<file path="src/rtl/regfile_sb.sv">
// regfile_sb: register file with write-through bypass, pending-result scoreboard and reset clear sweep
module regfile_sb #(
    parameter int DATA_W   = 16,
    parameter int ADDR_W   = 4,
    parameter int ZERO_REG = 0,
    parameter int BYPASS   = 1
) (
    input  logic              clk,
    input  logic              rst,
    input  logic [ADDR_W-1:0] rega_addr,
    input  logic [ADDR_W-1:0] regb_addr,
    input  logic [ADDR_W-1:0] write_addr,
    input  logic [DATA_W-1:0] write_data,
    input  logic              write_enable,
    input  logic [ADDR_W-1:0] lock_addr,
    input  logic              lock_enable,
    output logic [DATA_W-1:0] rega_data,
    output logic [DATA_W-1:0] regb_data,
    output logic              rega_pending,
    output logic              regb_pending,
    output logic              busy
);
    localparam int DEPTH = 2 ** ADDR_W;

    typedef enum logic {CLEAR, RUN} state_t;

    state_t              state;
    logic [ADDR_W-1:0]   clr_ptr;
    logic [DATA_W-1:0]   regs [DEPTH];
    logic [DEPTH-1:0]    pending;
    logic                run;
    logic                wr_ok;
    logic                lk_ok;

    assign run   = state == RUN;
    assign busy  = !run;
    assign wr_ok = run && write_enable && !(ZERO_REG != 0 && write_addr == '0);
    assign lk_ok = run && lock_enable && !(ZERO_REG != 0 && lock_addr == '0);

    // Returns {pending, data} for one read port; the bypass also hides the pending bit being retired.
    function automatic logic [DATA_W:0] rd(input logic [ADDR_W-1:0] a);
        logic zero;
        logic hit;
        zero = ZERO_REG != 0 && a == '0;
        hit  = BYPASS != 0 && write_enable && write_addr == a;
        return (!run || zero) ? '0 : hit ? {1'b0, write_data} : {pending[a], regs[a]};
    endfunction

    assign {rega_pending, rega_data} = rd(rega_addr);
    assign {regb_pending, regb_data} = rd(regb_addr);

    always_ff @(posedge clk) begin
        if (rst) begin
            state   <= CLEAR;
            clr_ptr <= '0;
            pending <= '0;
        end else if (!run) begin
            regs[clr_ptr] <= '0;
            clr_ptr       <= clr_ptr + 1'b1;
            if (clr_ptr == ADDR_W'(DEPTH - 1)) state <= RUN;
        end else begin
            if (wr_ok) begin
                regs[write_addr]    <= write_data;
                pending[write_addr] <= 1'b0;
            end
            // A lock issued alongside a retiring write on the same register must win.
            if (lk_ok) pending[lock_addr] <= 1'b1;
        end
    end
endmodule
</file>
<file path="config.mk">
export PLATFORM = ihp-sg13g2
export DESIGN_NAME = regfile_sb
export DESIGN_NICKNAME = d
export VERILOG_FILES = /design/src/rtl/regfile_sb.sv
export SDC_FILE = /design/constraint.sdc
export NUM_CORES = 1
export LEC_CHECK = 0
export BUFFER_PORTS_ARGS = -buffer_cell sg13g2_buf_2
export CORE_MARGIN = 25
export CORE_UTILIZATION = 55
export CTS_CLUSTER_DIAMETER = 60
export DETAILED_ROUTE_END_ITERATION = 12
export PLACE_DENSITY = 0.85
export SYNTH_ARGS = -nofsm -noshare
export SYNTH_HDL_FRONTEND = slang
export SYNTH_SLANG_ARGS = --single-unit
</file>
<file path="constraint.sdc">
create_clock -name clk -period 1.9 [get_ports clk]
set_input_delay 0.095 -clock clk [delete_from_list [all_inputs] [get_ports clk]]
set_output_delay 0.095 -clock clk [all_outputs]
set_load 0.02 [all_outputs]
</file>
Yosys cells after proc, flatten, opt, wreduce, memory -nomap -nowiden
Memory sizes are Yosys's and may differ from the RTL's.
Cells that the tools add are included.
{ "word_totals": {"regBits": 21, "out_inout_bits": 35, "word_cells": 53, "mem_bits_rw": 256, "mem_count": 1} }
{ "op_classes": {"mux": 28, "n_eq_ne": 3, "order_cmp": 6, "add_sub_neg": 1, "reduce_logical": 8, "bitwise_logic": 3} }
{ "memory_table": {"columns": ["name", "words", "word_bits", "read_ports", "rd_ports_with_merged_regs", "write_ports", "line", "text"], "rows": [
  ["regs", 16, 16, 2, 0, 1, "29", "logic [DATA_W-1:0] regs [DEPTH];"]
]} }
{ "op_table": {"columns": ["operator", "count"], "rows": [
  ["2-to-1 mux 16 bit", 5],
  ["2-to-1 mux 17 bit", 4],
  ["< comparator 4 x 5 -> 1 bit, second input constant", 4],
  ["bitwise AND 16 bit", 1],
  ["inverter 16 bit", 1],
  ["OR 16 bit", 1],
  ["OR reduction 16 bit", 1],
  ["2-to-1 mux 1 bit", 14],
  ["binary-select mux 1 bit (select 4 bit)", 2],
  ["demux 1 bit (select 4 bit)", 2],
  ["== test 4 bit", 2],
  [">= comparator 4 x 1 -> 1 bit, second input constant", 2],
  ["logical AND 1 bit", 6],
  ["adder 4 x 1 -> 4 bit, second input constant", 1],
  ["== test 4 bit, second input constant", 1],
  ["2-to-1 mux 4 bit", 1],
  ["logical NOT 1 bit", 1]
]} }

Depth between registers and ports, before layout
Gate-level depths: netlist of the first run.
{ "logic_depth": {"ltp_word": 11, "mapped_depth": 10, "ltp_nobuf": 4} }

Worst setup path after synthesis of the first run
OpenSTA, ideal clock, no wires.
{ "synth_path": {"kind": "register -> register", "startpoint": "reg state, in the netlist run", "endpoint": "mem regs[1][5]", "arrival_ps": 1161, "setup_time_ps": 122, "path_slack_ps": 618, "path_buffers": 5, "path_stages_with_launch": 10, "synth_period_minus_slack_ps": 1282, "required_time_ps": 1778, "cell_sequence": "dfrbpq_1 -> buf_8 -> nand3b_1 -> buf_4 -> mux2_1 -> buf_8 -> nor4_2 -> buf_8 -> buf_16 -> mux2_1"} }
{ "synth_between": {"elab_chain_cells": 7, "elab_cells_between_ends": 12} }
{ "synth_lines": {"columns": ["element", "line", "text"], "rows": [
  ["start, declared", "27", "state_t state;"],
  ["start signal, assigned", "54", "state <= CLEAR;"],
  ["start signal, assigned", "60", "if (clr_ptr == ADDR_W'(DEPTH - 1)) state <= RUN;"],
  ["logical AND 1 bit", "37", "assign wr_ok = run && write_enable && !(ZERO_REG != 0 && write_addr == '0);"],
  ["2-to-1 mux 1 bit", "62", "if (wr_ok) begin"],
  ["2-to-1 mux 1 bit", "57", "end else if (!run) begin"],
  ["2-to-1 mux 1 bit", "53", "if (rst) begin"],
  ["2-to-1 mux 1 bit (implied by the code)", "63", "regs[write_addr] <= write_data;"],
  ["OR reduction 16 bit (no line)", null, null],
  ["2-to-1 mux 16 bit (no line) (tied with other cells)", null, null],
  ["end, declared", "29", null]
]} }
Parallel ways exist; a longest one is shown, timed or not.

Worst setup path in the final report of the first run
{ "layout_path": {"startpoint": "reg state, in the netlist run", "endpoint": "out regb_data[13]"} }
{ "layout_between": {"elab_chain_cells": 1} }
{ "layout_lines": {"columns": ["element", "line", "text"], "rows": [
  ["2-to-1 mux 17 bit", "46", "return (!run || zero) ? '0 : hit ? {1'b0, write_data} : {pending[a], regs[a]};"],
  ["end, declared", "18", "output logic [DATA_W-1:0] regb_data,"]
]} }
Every way passes these cells.

==> results of run 1 <==
[through the flow]
stage	power, mW	cells	util [%]
after floorplan	8.65	1430	-
after global placement	8.74	1528	59.5
after detailed placement	8.75	1528	59.5
after CTS	14.2	1592	63.9
after global routing	14.5	1593	63.9
final	14.3	1593	63.9
[registers in the layout (all words and copies together), names as in the netlist]
name	cells
run	1
regs	256
clr_ptr	4
pending	16
[cell families (layout without fill, tap and decap cells)]
group,after synthesis,count (layout),share of synthesized area [%]
mux,401,401,34.7
flops,277,277,46.8
buf+inv,168,331,7.97
simple gates,163,163,5.32
compound gates,134,134,4.65
xor+xnor,10,10,0.501
other cells,1,277,0.0251
[cell type report]
class	count	area (um^2)	area share, %
inverter	10	56.2	0.169
clock inverter	10	63.5	0.191
clock buffer	53	2190	6.59
timing repair buffer	258	2220	6.69
sequential	277	13600	40.9
tie	277	2010	6.06
multi-input combinational	708	13100	39.4
[timing repair]
| action | 4_1_cts | 5_1_grt |
|---|---|---|
| gates resized for setup | 0 | 1 |
| setup endpoints to repair | 0 | 18 |
| hold buffers | 1 | 0 |
| setup buffers | 0 | 1 |
| hold endpoints to repair | 1 | 0 |
[cells in the mapped netlist (5+ instances only)]
cell	instances	area [um^2]
o21ai_1	49	445
mux2_1	262	4750
a21oi_1	18	163
nand2_1	17	123
buf_4	47	682
xor2_1	8	116
nand3_1	35	318
inv_1	9	49.0
mux4_1	139	5300
nor2_1	10	72.6
nand2b_1	5	45.4
or2_1	5	45.4
buf_2	32	290
and2_1	51	463
nor2b_1	9	81.6
a22oi_1	62	673
buf_1	41	298
buf_8	34	802
nand4_1	14	152
dfrbpq_1	277	13600
[final timing paths]
check | from | to | slack (ns) | depth (start not counted)
worst max-delay path | run$_SDFF_PP0_ | regb_data[13] | 0.09 | 7
worst min-delay path | lock_addr[3] | pending[14]$_SDFFE_PP0P_ | 0.03 | 3
worst min register to register | regs[15][8]$_DFFE_PP_ | regs[15][8]$_DFFE_PP_ | 0.33 | 1
worst max register to register | run$_SDFF_PP0_ | regs[8][7]$_DFFE_PP_ | 0.12 | 5
[worst max-delay path: stages, from the launching register on]
cell,delay [ns]
dfrbpq_1,0.25
and2_1,0.13
buf_1,0.25
buf_2,0.22
buf_1,0.18
nand3_1,0.14
o21ai_1,0.09
buf_2,0.14
[metal layers]
metal / vias up / part of all wire [%] / track usage (%)
Metal5: - / 0.045 / 0
Metal4: 8 / 5.7 / 0.609
Metal3: 471 / 43 / 15.4
Metal2: 5217 / 51 / 25.8
Metal1: 5309 / - / -
[report_power, final]
group / switching, mW / internal (mW)
clock: 1.86 / 3.68
sequential: 0.0112 / 7.92
combinational: 0.356 / 0.425
==> out/metrics.csv, run 1 <==
stage,metric,value,unit
finish,"commonest non-fill, non-tap cells in the layout","dfrbpq_1 (277), tiehi (277), mux2_1 (262)",
clock_tree,CTS sink cnt,277,
yosys,post-synthesis instance area,29000,um^2
sta,final setup violation count,0,
place,GP Congestion,0.544,
setup_path,CP required,1.80,ns
setup_path,Setup crit end kind,output pin,
pwr,Pleak,1420,nW
floorplan,Die ar.,78100,um^2
detailed_routing,WL Metal3,26.0,mm
detailed_routing,Initial DRT Pass Iterations,5,
global_route,vias in the first global route,11300,
floorplan,Core Rows,60,
sta,max-slew violation count,0,
yosys,yosys warns,1,
sta,period utilization,95.0,%
floorplan,IO Pins,71,
floorplan,die span in x,280,um
finish,fraction of layout cells with a size suffix above 1,11.8,%
finish,Final Instance Area,33200,um^2
sta,RSZ-0062 raised after global routing,false,
sta,worst-margin pin slew,0.451,ns
finish,"Net count, final",1616,
global_route,total grt overflow,0,
yosys,number of synthesized register bits,277,
run_status,run status,"finished, final reports clean",
clock_tree,CTS tree,built,
sta,skew final,0.0115,ns
detailed_routing,via count,11000,
clock_tree,"Reg clk slew, reported paths",0.03,ns
detailed_routing,WL/cell,38.0,um
yosys,Netlist cell types,31,
clock_tree,CTS root buf,buf_8,
yosys,register area share after synthesis,46.8,%
place,post-DP HPWL,45.5,mm
yosys,post-synthesis cell count,1154,
global_route,global-route wire length before repair,90.3,mm
detailed_routing,Routed Metal4 length,3.47,mm
setup_path,worst-path maximum fanout,8,
yosys,commonest register cell after synthesis,dfrbpq_1,
finish,fillcell total,2277,
pwr,worst IR drop on VDD,15.2,mV
sta,Max Freq,554,MHz
clock_tree,Num CTS Buffers,48,
global_route,initial antenna violation count,0,
detailed_routing,post-route ant nets,0,
place,IO buf count,70,
sta,setup TNS,0,ns
floorplan,Die Ht,280,um
setup_path,CP Class,flip-flop to output pin,
sta,post-route minimum period,1.81,ns
pwr,Power Dens Cells,430,nW/um^2
detailed_routing,total detailed-routing wirelength,60.6,mm
floorplan,tap cells,0,
floorplan,Initial Util,55.8,%
sta,Slew HR,82.0,%
min_path,hold crit path type,primary input to flip-flop,
detailed_routing,wl on Metal2,31.1,mm
finish,Area growth syn-to-layout,14.6,%
setup_path,critical path data arrival time,1.71,ns
clock_tree,worst skew pair latency,0.31,ns
detailed_routing,Vias/cell,6.91,
floorplan,core area,51900,um^2
flow_run,max cap viols,0,
clock_tree,H-tree Lvls,3,
detailed_routing,# DRC,0,
clock_tree,Max Buffers Root-to-Sink,3,
sta,final hold slack,0.0346,ns
sta,Setup WS post-layout,0.0943,ns
sta,Final Hold Fails,0,
detailed_routing,starting DRC count in detailed routing,771,
yosys,Mapped Avg Cell Area,25.1,um^2
global_route,Tot GR Track Use,10.2,%
place,placed inst area,30900,um^2
setup_path,Critical Path Source Type,flip-flop,
sta,max-fanout violation count,0,
place,Place WS,0.0827,ns
global_route,largest net degree at the start of global routing,9,
finish,Ant. Diodes,0,
No activity file was read; power rests on OpenSTA's default activity.
==> run 2: changes to the inputs <==
Settings changed: CORE_UTILIZATION 55 to 60, PLACE_DENSITY 0.85 to 0.9.
==> out/metrics.csv, run 2 (synthesized netlist as in run 1, its figures left out) <==
stage,metric,value,unit
run_status,run status,"finished, final reports clean",
sta,Setup WS post-layout,0.101,ns
pwr,Power Dens Cells,424,nW/um^2
finish,top flop regs,"regs: 256 flops, pending: 16 flops, clr_ptr: 4 flops",
place,GP Congestion,0.529,
clock_tree,CTS tree,built,
global_route,initial antenna violation count,0,
floorplan,die span in x,270,um
setup_path,worst-path maximum fanout,8,
floorplan,IO Pins,71,
sta,period utilization,94.7,%
pwr,worst IR drop on VDD,7.06,mV
setup_path,FF-to-FF path depth,7,
pwr,clock power share,37.7,%
clock_tree,H-tree Lvls,3,
finish,"commonest non-fill, non-tap cells in the layout","dfrbpq_1 (277), tiehi (277), mux2_1 (262)",
floorplan,Die Ht,270,um
setup_path,Setup crit end kind,flip-flop,
finish,Biggest register,regs,
floorplan,core area,47200,um^2
sta,skew final,0.00707,ns
finish,max FFs per register,256,
place,Place WS,-0.177,ns
detailed_routing,WL/cell,40.1,um
min_path,hold path depth,3,
global_route,total grt overflow,0,
pwr,switching fraction of total power,15.6,%
pwr,Pint,11.8,mW
detailed_routing,via count,11600,
floorplan,tap cells,0,
clock_tree,CTS root buf,buf_8,
pwr,switching pwr,2.18,mW
flow_run,max cap viols,0,
pwr,Logic pwr share,5.7,%
clock_tree,worst skew pair latency,0.31,ns
finish,Area growth syn-to-layout,14.1,%
global_route,vias in the first global route,11700,
finish,fraction of layout cells with a size suffix above 1,10.7,%
min_path,hold_sp,write_data[4],
finish,Ant. Diodes,0,
floorplan,Die ar.,72800,um^2
setup_path,Setup crit start,run$_SDFF_PP0_,
pwr,Pleak,1130,nW
finish,"Net count, final",1615,
detailed_routing,post-route ant nets,0,
setup_path,CP required,2.08,ns
setup_path,critical path data arrival time,1.98,ns
setup_path,R2R Setup Slk,0.10,ns
sta,Final Hold Fails,0,
clock_tree,Max Buffers Root-to-Sink,3,
clock_tree,"Reg clk slew, reported paths",0.03,ns
detailed_routing,total detailed-routing wirelength,63.5,mm
pwr,Reg power frac,56.6,%
min_path,worst hold endpoint,regs[3][4]$_DFFE_PP_,
global_route,global-route wire length before repair,93.5,mm
sta,Max Freq,556,MHz
place,IO buf count,70,
floorplan,Initial Util,61.4,%
detailed_routing,starting DRC count in detailed routing,949,
setup_path,reg2reg end,regs[6][2]$_DFFE_PP_,
sta,RSZ-0062 raised after global routing,false,
sta,final setup violation count,0,
detailed_routing,wl on Metal2,32.4,mm
floorplan,Core Rows,57,
sta,post-route minimum period,1.80,ns
min_path,hold crit path type,primary input to flip-flop,
sta,setup TNS,0,ns
setup_path,Critical Path Source Type,flip-flop,
detailed_routing,Routed Metal4 length,4.69,mm
sta,Slew HR,80.7,%
sta,max-fanout violation count,0,
global_route,Tot GR Track Use,11.3,%
setup_path,CP Class,flip-flop to flip-flop,
sta,worst-margin pin slew,0.485,ns
detailed_routing,# DRC,0,
detailed_routing,Initial DRT Pass Iterations,5,
detailed_routing,WL Metal3,26.2,mm
place,post-DP HPWL,46.0,mm
detailed_routing,Vias/cell,7.31,
clock_tree,Num CTS Buffers,45,
setup_path,reg-to-reg startpoint,run$_SDFF_PP0_,
global_route,largest net degree at the start of global routing,9,
sta,max-slew violation count,0,
clock_tree,CTS sink cnt,277,
==> run 2: changes by cell type in the layout (fill, tap and decap cells not counted), sizes merged <==
cell / delta
buf: -4
dlygate4sd3: +3
inv: -7
==> run 2: worst max path at each step <==
stage | cells past startpoint | end | slack [ns]
after global placement | 5 | regs[10][2]$_DFFE_PP_ | -0.07
after floorplan | 9 | regs[1][5]$_DFFE_PP_ | 0.62
final | 7 | regs[6][2]$_DFFE_PP_ | 0.10
after global routing | 7 | regs[12][2]$_DFFE_PP_ | 0.04
after CTS | 7 | regb_data[7] | 0.05
after detailed placement | 5 | regs[10][6]$_DFFE_PP_ | -0.18
==> run 2: area by class of cell <==
type	instances	area (um^2)
fillers	1869	14100
tie cells	277	2010
inverters	10	56.2
multi-input cells	708	13100
clock buffers	50	2070
clock inverters	3	20.0
repair buffers	260	2250
flip-flops and latches	277	13600
==> run 2: stage by stage <==
step	util, %	cell area [um^2]	instances	hold WS [ns]	total power, mW
floorplan	-	31000	1430	0.201	8.65
global placement	65.4	30800	1521	0.308	8.74
detailed placement	65.4	30800	1521	0.310	8.75
CTS	70.1	33100	1585	0.0706	14.0
global route	70.1	33100	1585	0.0850	14.2
finish	70.1	33100	1585	0.0945	14.0
==> run 2: power groups by stage <==
stage | clock network [mW] | logic [mW] | registers, mW
after floorplan | 0 | 0.657 | 7.99
after global placement | 0 | 0.746 | 8.00
after detailed placement | 0 | 0.756 | 8.00
after CTS | 5.27 | 0.765 | 7.93
after global routing | 5.48 | 0.823 | 7.93
final | 5.28 | 0.794 | 7.93
==> run 2: timing repair <==
action                                  in CTS  in global routing
resized for setup                            1                  1
endpoints found under the setup margin      61                  1
hold endpoints to repair                     3                  0
pin swaps                                    2                  0
setup buffers                                7                  0
hold buffers                                 4                  0
==> run 2: metal layers <==
metal / track usage [%] / share of wire [%] / vias to the layer above
Metal1: - / - / 5306
Metal2: 28.8 / 51 / 5635
Metal3: 16.4 / 41 / 639
Metal4: 1.20 / 7.4 / 13
Metal5: 0.0851 / 0.32 / -
==> run 2: critical path, stage by stage, from the launching register on <==
cell and delay [ns]:
dfrbpq_1 0.26, nand3b_1 0.12, buf_4 0.12, mux2_1 0.19, buf_1 0.19, nand4_1 0.26
buf_1 0.32, mux2_1 0.20
